`src/rtl/dump_seq_ctrl_if.sv`:
```
// Signal bundle between the dump sequencer and its surroundings (top FSM, dump timer).
// dump_on_total is present only when DUMP_SEQ_MON_EN is defined.
interface dump_seq_ctrl_if #(
  parameter int LEN_W = 12,
  parameter int REP_W = 4
);
  logic             state_start;
  logic             dump_start;
  logic [LEN_W-1:0] on_len;
  logic [LEN_W-1:0] gap_len;
  logic [REP_W-1:0] rep_num;
  logic [LEN_W-1:0] count;
  logic             timer_start;
  logic             dump_on;
  logic             dump_busy;
  logic             dump_done;
  logic             dump_abort;
`ifdef DUMP_SEQ_MON_EN
  logic [15:0]      dump_on_total;
`endif

  modport master (
    output state_start, dump_start, on_len, gap_len, rep_num, count,
    input  timer_start, dump_on, dump_busy, dump_done, dump_abort
`ifdef DUMP_SEQ_MON_EN
    , input dump_on_total
`endif
  );

  modport slave (
    input  state_start, dump_start, on_len, gap_len, rep_num, count,
    output timer_start, dump_on, dump_busy, dump_done, dump_abort
`ifdef DUMP_SEQ_MON_EN
    , output dump_on_total
`endif
  );
endinterface

```
`src/rtl/dump_seq_ctrl.sv`:
```
// Coil energy-dump sequencer: ON/GAP repetitions timed off the external dump timer count.
// Optional DUMP_SEQ_MON_EN adds a saturating count of dump_on cycles (dump_on_total).
module dump_seq_ctrl #(
  parameter int LEN_W = 12,
  parameter int REP_W = 4
) (
  input logic          clk_sys,
  input logic          rst,
  dump_seq_ctrl_if.slave bus
);

  typedef enum logic [2:0] {
    IDLE,
    CLR_ON,
    ON,
    CLR_GAP,
    GAP,
    DONE
  } state_t;

  state_t           state;
  state_t           state_nxt;
  logic [LEN_W-1:0] on_len_s;
  logic [LEN_W-1:0] gap_len_s;
  logic [REP_W-1:0] rep_num_s;
  logic [REP_W-1:0] rep_cnt;
  logic             abort_q;
  logic             start_ok;
  logic             abort;
  logic             on_end;
  logic             gap_end;
  logic             last_rep;

  assign start_ok = (state == IDLE) && bus.dump_start && bus.state_start;
  assign abort    = (state != IDLE) && !bus.state_start;
  assign on_end   = bus.count == (on_len_s - LEN_W'(1));
  assign gap_end  = bus.count == (gap_len_s - LEN_W'(1));
  assign last_rep = rep_cnt == (rep_num_s - REP_W'(1));

  always_ff @(posedge clk_sys or posedge rst) begin
    if (rst) begin
      state <= IDLE;
    end else begin
      state <= state_nxt;
    end
  end

  // Abort is applied last so it overrides every phase exit, including GAP->DONE.
  always_comb begin
    state_nxt = state;
    case (state)
      IDLE:    if (start_ok) state_nxt = CLR_ON;
      CLR_ON:  state_nxt = ON;
      ON:      if (on_end) state_nxt = CLR_GAP;
      CLR_GAP: state_nxt = GAP;
      GAP:     if (gap_end) state_nxt = last_rep ? DONE : CLR_ON;
      DONE:    state_nxt = IDLE;
      default: state_nxt = IDLE;
    endcase
    if (abort) state_nxt = IDLE;
  end

  always_ff @(posedge clk_sys or posedge rst) begin
    if (rst) begin
      on_len_s  <= '0;
      gap_len_s <= '0;
      rep_num_s <= '0;
      rep_cnt   <= '0;
    end else if (start_ok) begin
      on_len_s  <= (bus.on_len == '0) ? LEN_W'(1) : bus.on_len;
      gap_len_s <= (bus.gap_len == '0) ? LEN_W'(1) : bus.gap_len;
      rep_num_s <= (bus.rep_num == '0) ? REP_W'(1) : bus.rep_num;
      rep_cnt   <= '0;
    end else if ((state == GAP) && gap_end && !last_rep && !abort) begin
      rep_cnt <= rep_cnt + REP_W'(1);
    end
  end

  always_ff @(posedge clk_sys or posedge rst) begin
    if (rst) begin
      abort_q <= 1'b0;
    end else begin
      abort_q <= abort;
    end
  end

  assign bus.timer_start = (state == ON) || (state == GAP);
  assign bus.dump_on     = (state == ON);
  assign bus.dump_busy   = (state != IDLE);
  assign bus.dump_done   = (state == DONE);
  assign bus.dump_abort  = abort_q;

`ifdef DUMP_SEQ_MON_EN
  logic [15:0] on_total;

  // Cleared only in the first repetition's CLR_ON, so the total spans the whole sequence.
  always_ff @(posedge clk_sys or posedge rst) begin
    if (rst) begin
      on_total <= '0;
    end else if ((state == CLR_ON) && (rep_cnt == '0)) begin
      on_total <= '0;
    end else if ((state == ON) && (on_total != 16'hFFFF)) begin
      on_total <= on_total + 16'd1;
    end
  end

  assign bus.dump_on_total = on_total;
`endif

endmodule

```
`src/flat_wrapper.sv`:
```
// flat-port wrapper written by rule: the top's interface ports become plain ports
module dump_seq_ctrl_flat 
#(
  parameter int LEN_W = 12,
  parameter int REP_W = 4
)
  (clk_sys, rst, bus_state_start, bus_dump_start, bus_on_len, bus_gap_len, bus_rep_num, bus_count, bus_timer_start, bus_dump_on, bus_dump_busy, bus_dump_done, bus_dump_abort);
  dump_seq_ctrl_if #(.LEN_W(LEN_W), .REP_W(REP_W)) bus_i ();
  input logic clk_sys;
  input logic rst;
  input wire logic [$bits(bus_i.state_start)-1:0] bus_state_start;
  input wire logic [$bits(bus_i.dump_start)-1:0] bus_dump_start;
  input wire logic [$bits(bus_i.on_len)-1:0] bus_on_len;
  input wire logic [$bits(bus_i.gap_len)-1:0] bus_gap_len;
  input wire logic [$bits(bus_i.rep_num)-1:0] bus_rep_num;
  input wire logic [$bits(bus_i.count)-1:0] bus_count;
  output wire logic [$bits(bus_i.timer_start)-1:0] bus_timer_start;
  output wire logic [$bits(bus_i.dump_on)-1:0] bus_dump_on;
  output wire logic [$bits(bus_i.dump_busy)-1:0] bus_dump_busy;
  output wire logic [$bits(bus_i.dump_done)-1:0] bus_dump_done;
  output wire logic [$bits(bus_i.dump_abort)-1:0] bus_dump_abort;
  assign bus_i.state_start = bus_state_start;
  assign bus_i.dump_start = bus_dump_start;
  assign bus_i.on_len = bus_on_len;
  assign bus_i.gap_len = bus_gap_len;
  assign bus_i.rep_num = bus_rep_num;
  assign bus_i.count = bus_count;
  assign bus_timer_start = bus_i.timer_start;
  assign bus_dump_on = bus_i.dump_on;
  assign bus_dump_busy = bus_i.dump_busy;
  assign bus_dump_done = bus_i.dump_done;
  assign bus_dump_abort = bus_i.dump_abort;
  dump_seq_ctrl #(.LEN_W(LEN_W), .REP_W(REP_W)) u_core (.clk_sys(clk_sys), .rst(rst), .bus(bus_i));
endmodule
```
`config.mk`:
```
export PLATFORM = ihp-sg13g2
export DESIGN_NAME = dump_seq_ctrl_flat
export DESIGN_NICKNAME = d
export VERILOG_FILES = /design/src/rtl/dump_seq_ctrl_if.sv /design/src/rtl/dump_seq_ctrl.sv /design/src/flat_wrapper.sv
export SDC_FILE = /design/constraint.sdc
export NUM_CORES = 1
export LEC_CHECK = 0
export BUFFER_PORTS_ARGS = -buffer_cell sg13g2_buf_2
export CAP_MARGIN = 15
export CORE_UTILIZATION = 50
export CTS_CLUSTER_SIZE = 6
export DETAILED_ROUTE_END_ITERATION = 7
export GPL_TIMING_DRIVEN = 0
export PLACE_DENSITY = 0.75
export SLEW_MARGIN = 15
export SYNTH_ARGS = -nofsm -noshare
export SYNTH_HDL_FRONTEND = slang
export SYNTH_SLANG_ARGS = --single-unit
```
`constraint.sdc`:
```
create_clock -name clk_sys -period 3 [get_ports clk_sys]
set_clock_uncertainty 0.1 [all_clocks]
set_input_delay 0.6 -clock clk_sys [delete_from_list [all_inputs] [get_ports clk_sys]]
set_output_delay 0.6 -clock clk_sys [all_outputs]
set_load 0.01 [all_outputs]
```
Word-level counts from Yosys, hierarchy flattened
Cells that the tools add are included.

Bits in registers: 36. Input port bits: 44.

Reductions and logical operators: 17. Multiplexer cells: 11. Eq/ne operators: 11. $add $sub $neg: 4.

Operators by type and width (number): 12-bit equality test (2); 12-bit logical NOT (2); 12-bit 2-to-1 mux (2); 12-bit by 1-bit subtractor with 12-bit output, second input constant (2); 3-bit 2-to-1 mux (5); 3-bit one-hot mux with 5 select lines (1); 4-bit 2-to-1 mux (3); 3-bit by 1-bit inequality test with 1-bit output, second input constant (3); 3-bit by 2-bit equality test with 1-bit output, second input constant (2); 3-bit equality test, second input constant (2); 1-bit logical AND (6); 4-bit by 1-bit adder with 4-bit output, second input constant (1); 4-bit equality test (1); 4-bit logical NOT (1); 4-bit by 1-bit subtractor with 4-bit output, second input constant (1); 3-bit by 1-bit equality test with 1-bit output, second input constant (1); 1-bit logical NOT (3); 3-bit logical NOT (1); 3-bit AND reduction (1); 3-bit nonzero test (1); 2-bit nonzero test (1); 1-bit logical OR (1).

Depth between registers and ports, before layout
Gate-level depths: netlist (run 1).

Depth after elaboration: 7. Mapped depth: 8. Gate-level depth less buffers: 7.

Worst setup path before layout (run 1)
Ideal clock, no wire load.

Path kind: input port to flip-flop. From: in bus_count[3]. To: reg u_core.rep_cnt[3]. Cell stages on the path: 7. Setup slack: 1.330 ns. Path buffers: 0. Arrival time: 1.448 ns. Required time: 2.778 ns. Cells stage by stage: xor2_1 -> mux2_1 -> mux2_1 -> nand3b_1 -> a21o_1 -> nor3_1 -> mux2_1.

Longest elaborated chain between the ends: 5.

RTL lines: from (decl) (line flat_wrapper.sv:16) `input wire logic [$bits(bus_i.count)-1:0] bus_count;`; 12-bit equality test (line dump_seq_ctrl.sv:37) `assign gap_end = bus.count == (gap_len_s - LEN_W'(1));`; 1-bit logical AND (3 in series) (line dump_seq_ctrl.sv:74) `end else if ((state == GAP) && gap_end && !last_rep && !abort) begin`; 2-bit nonzero test (no line); to (signal assigned) (line dump_seq_ctrl.sv:75) `rep_cnt <= rep_cnt + REP_W'(1);`; to (decl) (line dump_seq_ctrl.sv:26) `logic [REP_W-1:0] rep_cnt;`.

No other way between the ends. A chain may end at the register's enable or synchronous reset.

Worst setup path after layout (run 1)
From: reg u_core.state[0]. To: reg u_core.rep_num_s[0].

Longest elaborated chain between the ends: 3.

RTL lines: from (decl) (line dump_seq_ctrl.sv:21) `state_t state;`; from (signal assigned) (line dump_seq_ctrl.sv:44) `state <= state_nxt;`; 3-bit logical NOT (line dump_seq_ctrl.sv:34) `assign start_ok = (state == IDLE) && bus.dump_start && bus.state_start;`; 1-bit logical AND (2 in series) (line dump_seq_ctrl.sv:34); to (signal assigned) (line dump_seq_ctrl.sv:72) `rep_num_s <= (bus.rep_num == '0) ? REP_W'(1) : bus.rep_num;`; to (decl) (line dump_seq_ctrl.sv:25) `logic [REP_W-1:0] rep_num_s;`.

No other way between the ends.

==> results.txt, run 1 <==
Entering global routing, the biggest net connects 9 pins. The number of hold buffers added after CTS was 0. The power density over cell area is 311 nW/um2. The reported max-cap violation count is 0. The kind of start point of the critical path is a register. Detailed placement finished with a half-perimeter wire length of 6480 um. The launch point of the worst path is u_core.state[0]. Once the clock tree was built, the resizer swapped 0 gates to a different size. The clock latency on the worst-skew pair came out at 220 ps. The post-detailed-routing wire length came out at 7930 um. The core region area is 7930 um2. The iteration-0 DRC count of the detailed router is 80. The post-route netlist has 17.9% of its cells at a drive strength greater than 1. The average instance area after synthesis came out at 16.3 um2.

The number of endpoints with negative hold slack in the final report was 0. The largest fanout on the critical path came out at 8. The wire length on Metal3 came out at 3620 um.

The leftover overflow at the end of global routing came out at 0. The TritonCTS clock tree is done. The first-pass GRT wire length came out at 12700 um. Buffers added to address setup during post-CTS repair amount to 0. The number of global-route vias before repair is 2047.

The net count after synthesis came out at 302. Across every metal layer, demand over resource in global routing totals 7.29%. The top-level I/O count is 49. By area the synthesized netlist is led by dfrbpq_1 (42%), mux2_1 (14%), xnor2_1 (5.9%). The vertical extent of the die came out at 127 um.

The leakage power is 212 nW. The fill cell total of the finished layout came out at 441. Setup repair after global routing left no endpoint under its margin.

The floorplan die width is 127 um. The count of final setup violators is 0. The remaining antenna violation count is 0. The row count is 23. The max-slew violation count is 0. The transition time of the tightest slew-check pin came out at 323 ps. The H-tree depth is 3. The required time of the critical path came out at 2990 ps.

The leading register cell type out of synthesis is dfrbpq_1. In this run the worst setup path terminates at u_core.rep_num_s[0]. The critical path is of the reg2reg type.

Using the TritonRoute via totals, the vias-per-cell ratio works out to 6.02. The flow inserted 0 tap cells. The area fraction of the dominant cell type after synthesis came out at 41.8%.

Buffers inserted during clock tree synthesis total 9. The average detailed-routed wire length per instance is 24.0 um. The net count of the finished layout is 372. Summing all multi-input logic gate instances after layout gives 2320 um2.

The post-synthesis sequential area ratio is 41.8%. The worst setup path is captured at a register. The total power came out at 0.00152 W. The post-synthesis cell count is 258. For the worst setup path, the data arrival time is 1840 ps. The area occupied by registers is 1760 um2. The clock passes through at most 2 buffers.

The cell area after synthesis is 4210 um2. The vias after detailed routing came out at 1988. The initial antenna violation count came out at 0. The count of input and output buffers is 48. The peak supply drop came out at 3.75 mV.

The total of warnings raised by yosys came out at 1. The starting utilization of the core area is 53.2%. The final weighted congestion in routability-driven placement came out at 0.500. The max-fanout violation count came out at 0.

The worst register-to-register path has a depth of 11. The root buffer cell chosen for the clock tree is buf_4. The post-layout minimum cycle time is 1850 ps.

The pre-antenna-repair detailed-routing pass consisted of 4 iterations. 0 antenna diodes ended up in the layout. The remaining design rule violation count is 0. The post-synthesis cell type count is 27.

The number of storage elements in the synthesis netlist is 36. The final critical-path share of the clock period came out at 61.6%. The endpoint identified for the worst register-to-register timing path is u_core.rep_num_s[0].

The routed length on Metal4 is 210 um. In this run the worst hold path is classified as reg2reg. The Metal2 routed wirelength after detailed routing is 4100 um.

Summed over all instances, the cell type with the most area after synthesis is dfrbpq_1. The clock-pin slew reported for the worst setup and hold paths after clock tree synthesis came out at 40 ps. The worst reg-to-reg setup slack is 1150 ps. In this run the critical register-to-register path is launched from u_core.state[0]. The summed negative setup slack over all endpoints is 0 ps.

The run finished with clean final reports. The maximum frequency from static timing analysis is 541 MHz. The number of clock sinks seen by CTS is 36. The die area came out at 16100 um2.

The area added between synthesis and finish came out at 15.8%. The worst-case headroom to the max-slew limit came out at 87.1%.
-- state kept, by name (all words and copies together) (netlist names) --
register,count
u_core.bus.dump_abort,1
u_core.gap_len_s,12
u_core.on_len_s,12
u_core.rep_cnt,4
u_core.rep_num_s,4
u_core.state,3
-- logic make-up (layout without fill, tap and decap cells) --
family          count (synthesis)  after routing  share of synthesized area (%)
compound gates                 31             31                           7.66
flops                          36             36                           41.8
xor+xnor                       24             24                           8.27
mux                            33             33                           14.2
simple gates                  114            114                           25.0
buf+inv                        20             92                           3.06
-- critical path, stage by stage, from the launching register on --
cell      delay [ps]
dfrbpq_1         170
buf_1             70
buf_1            140
nor3_1           180
and3_1           160
buf_1            110
buf_1            110
buf_1            190
buf_1            150
buf_1            210
o21ai_1           90
o21ai_1           40
-- worst min path at each step --
stage                          from                   end  slack (ps)  cells after the start
2_1_floorplan       u_core.state[2]       u_core.state[1]         200                      1
3_3_place_gp   u_core.gap_len_s[11]  u_core.gap_len_s[11]         220                      1
3_5_place_dp    u_core.on_len_s[11]   u_core.on_len_s[11]         220                      1
4_1_cts             u_core.state[2]       u_core.state[1]         230                      1
5_1_grt        u_core.gap_len_s[11]  u_core.gap_len_s[11]         250                      1
6_report        u_core.on_len_s[11]   u_core.on_len_s[11]         230                      1
-- layout by cell type, fill, tap and decap left out, types with 7 or more instances in the layout --
| cell type | Yosys | routed |
|---|---|---|
| buf_4 | 1 | 10 |
| buf_1 | 6 | 17 |
| xor2_1 | 7 | 7 |
| nor3_1 | 12 | 12 |
| nor2_1 | 14 | 14 |
| o21ai_1 | 14 | 14 |
| inv_1 | 13 | 17 |
| nand2_1 | 12 | 12 |
| nand2b_1 | 13 | 13 |
| mux2_1 | 33 | 33 |
| nor4_1 | 18 | 18 |
| nor2b_1 | 20 | 20 |
| nand3_1 | 7 | 7 |
| dfrbpq_1 | 36 | 36 |
| xnor2_1 | 17 | 17 |
| buf_2 | 0 | 48 |
-- metrics by stage --
step / hold WS (ps) / utilization (%) / worst slack [ps] / std cells / instance area, um2
CTS: 230 / 61.6 / 1130 / 330 / 4880
floorplan: 199 / - / 1330 / 258 / 4210
finish: 234 / 61.6 / 1150 / 330 / 4880
global route: 245 / 61.6 / 959 / 330 / 4880
detailed placement: 220 / 59.7 / 1070 / 317 / 4730
global placement: 218 / 58.6 / 1090 / 306 / 4650
-- cells in the mapped netlist, drive strengths merged, types with 2 or more instances --
library cell	count
inv	13
a21o	5
dfrbpq	36
nand2	12
or3	2
nand4	4
a22oi	4
buf	7
xor2	7
nor4	18
and2	3
nand3	7
mux2	33
nand2b	13
nor2b	20
a221oi	3
o21ai	14
nor3	12
a21oi	5
and3	2
nor2	14
xnor2	17
or2	5
-- metal layers --
metal   track usage (%)  share of wire [%]  vias up
Metal5                0                  0        -
Metal4                0                2.6        0
Metal3             11.7                 46       34
Metal2             18.2                 52      870
Metal1                -                  -     1084
-- final cells by class --
class	instances	share of cell area (%)
multi-input cells	202	47.6
repair buffers	59	10.6
inverters	13	1.45
flip-flops and latches	36	36.1
clock inverters	4	0.446
clock buffers	9	2.68
plain buffers	7	1.19
-- power breakdown --
part / switching [W] / internal (W)
Clock: 0.000115 / 0.000114
Combinational: 0.000162 / 0.000224
Sequential: 0.0000845 / 0.000818
(Power assumes the default switching activity.)
==> run 2, diff against run 1 <==
PLACE_DENSITY = 0.78   (was 0.75)
clock period = 1.6 ns   (was 3 ns; I/O delays follow)
==> results.txt, run 2 (synthesized netlist as in run 1, its figures left out) <==
The worst hold path begins at bus_state_start. The routed length on Metal4 is 241 um. The number of clock buffers inserted by TritonCTS is 9. The worst setup path is captured at a register. The largest net degree at the start of global routing came out at 9. The number of antenna diodes came out at 0. The placed cell area is 4730 um2. The reported max-cap violation count came out at 0.

The worst setup path is launched from a register. The wire length on Metal3 came out at 3550 um. The part of the power in the clock network is 14.7%. The post-layout minimum cycle time is 1630 ps.

For this floorplan the total number of well-tap instances is 0. The number of endpoints with negative hold slack in the final report was 0. After clock tree synthesis, the flow added hold-fix buffers numbering 0.

The remaining antenna violation count came out at 0. The floorplan step defined a core boundary enclosing 7930 um2. The clock-pin slew reported for the worst setup and hold paths after clock tree synthesis is 50 ps. The clock drives 36 sinks. The cell-internal power came out at 0.00221 W. The remaining design rule violation count came out at 0. The via-per-instance ratio came out at 6.07. The required time of the critical path is 1610 ps.

The total net switching power is 0.000723 W. After the first detailed-routing iteration, the DRC count stood at 100. The final weighted congestion in routability-driven placement came out at 0.501.

The worst register-to-register path ends at u_core.rep_cnt[3]. The top layer used by detailed routing is Metal4. Once the floorplan was initialized, standard cells occupied 53.2% of the core. The launch instance of the worst register-to-register path is u_core.gap_len_s[1]. The filler-free cell count of the finished design came out at 339.

The clock latency on the worst-skew pair came out at 230 ps. The sequential share of power is 57.9%. The worst pin sits at a relative slew slack of 89.5%. The hold path endpoint is u_core.bus.dump_abort. Wires add up to 8430 um. The floorplan die width is 127 um. The setup slack after layout is -29.4 ps.

The hold-critical path depth is 2. The vias after detailed routing came out at 2058. The worst path uses 102% of the clock period. The fill cell total of the finished layout came out at 406. The max-slew violation count is 0. In this run the clock root is driven by a buf_4. The run finished, with violations left. The number of global-route vias before repair is 2098.

During I/O placement, the number of pins put on the boundary was 49. The max-fanout violation count was 0. The maximum frequency from static timing analysis came out at 614 MHz. The library cell used most frequently in the layout, excluding fill and tap cells, is buf_2.

The row count is 23. The top cell types in the final layout, fill and taps aside, are buf_2 (53), mux2_1 (33), dfrbpq_1 (32), buf_1 (19), nor2b_1 (19). The area added between synthesis and finish is 21.2%.

The total power came out at 0.00293 W. Net switching is 24.7% of the power. The H-tree depth came out at 3. The transition time of the tightest slew-check pin is 263 ps.

The worst hold-check path type is in2reg. The power density over cell area came out at 574 nW/um2. The count of final setup violators came out at 3. The final reports fail on setup timing. Summed over all layers, the global routing overflow is 0. Counting cells, the worst reg-to-reg path comes to 8. In the final layout, the registers with the most flip-flops are u_core.gap_len_s (12), u_core.on_len_s (12). The worst reg-to-reg setup slack came out at -30 ps.

The number of nets at the end of the flow is 381. The die area came out at 16100 um2. The final standard cell area without fillers is 5110 um2. The first detailed-routing pass took 5 iterations.

The initial antenna violation count came out at 0. TritonCTS built the clock tree. The vertical extent of the die came out at 127 um.

Combinational cells account for 27.4% of the total power. The largest fanout on the critical path is 7. The first global-routing pass estimated 13000 um of wire. The Metal2 routed wirelength after detailed routing came out at 4640 um. The fraction of layout cells with a size suffix above 1 is 24.5%. For this design the static power due to leakage is 205 nW. After legalization and detailed placement, the total HPWL measured 6480 um. In this run the deepest clock path goes through 2 buffers. The average detailed-routed wire length per instance came out at 24.9 um. The peak supply drop is 5.58 mV. The arrival time at the worst endpoint is 1640 ps. Buffers placed on the I/O ports in this run total 48. The overall fraction of global-route tracks in use is 7.40%. The cell count after placement came out at 317. The critical path in this run is classified as reg2reg. Setup repair after global routing could not meet its margin everywhere.
[run 2: power groups by stage]
stage | sequential (W) | combinational, W | clock, W
3_3_place_gp | 0.00170 | 0.000688 | 0
5_1_grt | 0.00172 | 0.000872 | 0.000480
6_report | 0.00170 | 0.000804 | 0.000430
3_5_place_dp | 0.00171 | 0.000719 | 0
2_1_floorplan | 0.00166 | 0.000571 | 0
4_1_cts | 0.00169 | 0.000769 | 0.000436
[run 2: layer usage]
metal	vias to the layer above	global-route usage [%]
Metal2	911	19.6
Metal4	0	0.178
Metal5	-	0
Metal1	1100	-
Metal3	47	11.0
[run 2: worst max-delay path by stage]
stage,from,to,slack [ps],cells past startpoint
final,u_core.gap_len_s[1],u_core.rep_cnt[3],-30,8
after global placement,u_core.gap_len_s[0],u_core.rep_cnt[0],-150,8
after floorplan,u_core.gap_len_s[1],u_core.rep_cnt[0],60,8
after CTS,u_core.gap_len_s[2],u_core.rep_cnt[3],-20,8
after global routing,u_core.gap_len_s[1],u_core.rep_cnt[0],-120,9
after detailed placement,u_core.state[0],u_core.rep_num_s[0],-250,11
[run 2: area by class of cell]
cell class                      instances  area, um2  area share (%)
Clock inverter                          4       21.8           0.426
Clock buffer                            9        131            2.56
Timing Repair Buffer                   68        611            12.0
Multi-Input combinational cell        202       2430            47.6
Buffer                                  7       68.9            1.35
Sequential cell                        36       1770            34.7
Inverter                               13       70.8            1.39
[run 2: what timing repair did]
action / 4_1_cts / 5_1_grt
setup buffers: 7 / 2
pin swaps: 4 / 12
hold endpoints to repair: 0 / 0
endpoints found under the setup margin: 19 / 11
resized for setup: 11 / 15
[run 2: per-stage QoR]
| step | util, % | TNS, ps | worst slack, ps | hold slack (ps) |
|---|---|---|---|---|
| finish | 64.4 | -64.3 | -29.4 | 125 |
| detailed placement | 59.7 | -1540 | -246 | 219 |
| CTS | 62.9 | -22.9 | -22.9 | 115 |
| floorplan | - | 0 | 58.3 | 199 |
| global route | 64.4 | -521 | -124 | 107 |
| global placement | 58.6 | -425 | -147 | 218 |
[run 2: worst max-delay path, stage by stage, from the launching register on]
cell,delay (ps)
dfrbpq_2,190
or4_1,230
or3_1,190
buf_8,100
or3_1,140
nand2b_1,100
a21o_1,160
nor3_2,110
mux2_1,190
==> run 3, diff against run 2 <==
CORE_MARGIN = 20   (was default)
==> results.txt, run 3 (synthesized netlist as in run 1, its figures left out) <==
Once the floorplan was initialized, standard cells occupied 53.2% of the core. The clock-pin slew reported for the worst setup and hold paths after clock tree synthesis is 50 ps. The largest net degree at the start of global routing is 9. The remaining design rule violation count is 0. STA classifies the critical path endpoint as a register. The summed negative setup slack over all endpoints came out at -14.8 ps.

The critical path buffer and inverter count is 2. The checks that failed: setup timing. The max-slew violation count is 0.

Among all stages on the critical path, the largest delay is contributed by or4_1. The final critical-path share of the clock period came out at 101%. The via-per-instance ratio came out at 6.00. At the end of routability-driven placement, the weighted congestion stood at 0.505.

The largest registers in the layout are u_core.gap_len_s (12), u_core.on_len_s (12). Setup violations remaining at the end of the flow were counted as 1. The iteration-0 DRC count of the detailed router is 98. The number of nets at the end of the flow is 379. The number of buffers added to fix hold violations after cts is 0. Among cell families on the critical path, the largest total delay comes from simple AND/OR/NAND/NOR gates. The arrival time at the worst endpoint is 1630 ps. The die area is 17400 um2. The analysis attributes to cell leakage a power of 202 nW.

The fraction of layout cells with a size suffix above 1 came out at 24.3%. The required time of the critical path came out at 1610 ps. Among the stages of the critical path, the cell type that occurs most often is or3_1. The number of well taps is 0. The transition time of the tightest slew-check pin came out at 272 ps. The area added between synthesis and finish is 20.9%. The max-fanout violation count is 0. The H-tree was split into 3 levels. The fill cell total of the finished layout came out at 420. The cell sitting at the root of the clock tree is a buf_4. IR analysis of the VDD net gives a maximum drop of 4.32 mV. For the worst-skew pair, the clock arrives at the later sink with an insertion delay of 220 ps. The peak per-stage delay on the critical path came out at 220 ps.

In this run the worst path has a maximum fanout of 8. The worst-case headroom to the max-slew limit is 89.2%. The wire length on Metal3 is 3650 um.

The maximum clock path buffer count came out at 2. The power density over cell area came out at 571 nW/um2. The number of antenna diodes is 0. The leading cell type in the layout, fill and taps excluded is buf_2. The overall fraction of global-route tracks in use came out at 6.85%. The number of optimization iterations in the first detailed-route pass came out at 4.

The count of nets left with antenna violations once routing finished came out at 0. The number of global-route vias before repair is 2113. 49 I/O pins were placed. The number of endpoints with negative hold slack in the final report came to 0. The core region area is 7930 um2.

The average detailed-routed wire length per instance came out at 25.1 um. The finished layout holds 337 standard cells, fillers aside. The worst setup path is launched from a register.

The setup slack after layout is -14.8 ps. Including well taps, the total number of placed cells is 317. The row count is 23. In the layout the commonest cells are buf_2 (52), mux2_1 (33), dfrbpq_1 (32), nor2b_1 (19), buf_1 (18). In this run the worst hold path is classified as in2reg.

The first-pass GRT wire length came out at 13300 um. The count of input and output buffers is 48. In this run, CTS created clock tree buffers numbering 9. The worst setup path is of the reg2reg kind.

The post-layout minimum cycle time came out at 1610 ps. The placed wire-length estimate came out at 6790 um. The Metal2 routed wirelength after detailed routing came out at 4530 um. The floorplan die width is 132 um. Derived from the worst setup path, the maximum achievable clock frequency is 619 MHz.

Clock tree synthesis found a total of 36 sinks. Setup repair after global routing could not meet its margin everywhere. The leftover overflow at the end of global routing came out at 0. The routed length on Metal4 came out at 269 um.

The post-detailed-routing wire length came out at 8450 um. The vertical extent of the die came out at 132 um. The flow ran to the end, but the final reports show violations.

The reported max-cap violation count is 0. The vias after detailed routing is 2023. The initial antenna violation count came out at 0. TritonCTS built the clock tree. Traced cell by cell, the critical path runs through or4_1 -> or3_1 -> buf_8 -> or3_1 -> nand2b_1 -> a221oi_1 -> buf_2 -> a21o_1 -> a21oi_2.
==> run 3: cell types whose count changed in the layout (fill, tap and decap cells not counted) <==
cell	previous run	this run
and2_2	1	0
buf_2	53	52
and2_1	2	3
a21oi_2	0	1
a21oi_1	5	4
buf_1	19	18
==> run 3: through the flow <==
step                      setup WS (ps)  hold WS, ps  area, um2  util, %  power [W]
after floorplan                    58.3          199       4210        -    0.00223
after global placement             -145          218       4650     58.6    0.00239
after detailed placement           -227          220       4730     59.7    0.00243
after CTS                          8.70          122       5020     63.3    0.00289
after global routing              -66.9          119       5090     64.3    0.00306
final                             -14.8          132       5090     64.3    0.00291
==> run 3: final cells by class <==
cell class	count	area, um2	share of cell area [%]
multi-input cells	202	2440	47.8
flip-flops and latches	36	1770	34.8
repair buffers	66	595	11.7
clock buffers	9	131	2.56
inverters	13	70.8	1.39
plain buffers	7	68.9	1.35
clock inverters	4	21.8	0.427
==> run 3: per-layer routing <==
layer / share of wire (%) / vias to the layer above / GRT usage [%]
Metal3: 43 / 44 / 10.2
Metal1: - / 1097 / -
Metal5: 0 / - / 0
Metal4: 3.2 / 0 / 0
Metal2: 54 / 882 / 18.2
==> run 3: what timing repair did <==
item / 4_1_cts / 5_1_grt
pin swaps: 4 / 9
setup endpoints to repair: 20 / 18
resized for setup: 16 / 10
setup buffers: 4 / 3
==> run 3: worst paths after layout <==
kind                                startpoint               endpoint  slack [ps]  depth (start not counted)
max                        u_core.gap_len_s[0]      u_core.rep_cnt[1]         -10                          9
min                            bus_state_start  u_core.bus.dump_abort         130                          2
max reg2reg                u_core.gap_len_s[0]      u_core.rep_cnt[1]         -10                          9
min reg2reg                u_core.rep_num_s[3]    u_core.rep_num_s[3]         230                          1
max in group asynchronous                  rst    u_core.rep_num_s[0]         450                          5
min in group asynchronous                  rst        u_core.state[1]         350                          3
==> run 3: report_power, final <==
part           internal, W  switching (W)
sequential         0.00154       0.000157
combinational     0.000449       0.000339
clock             0.000213       0.000213
total              0.00220       0.000708
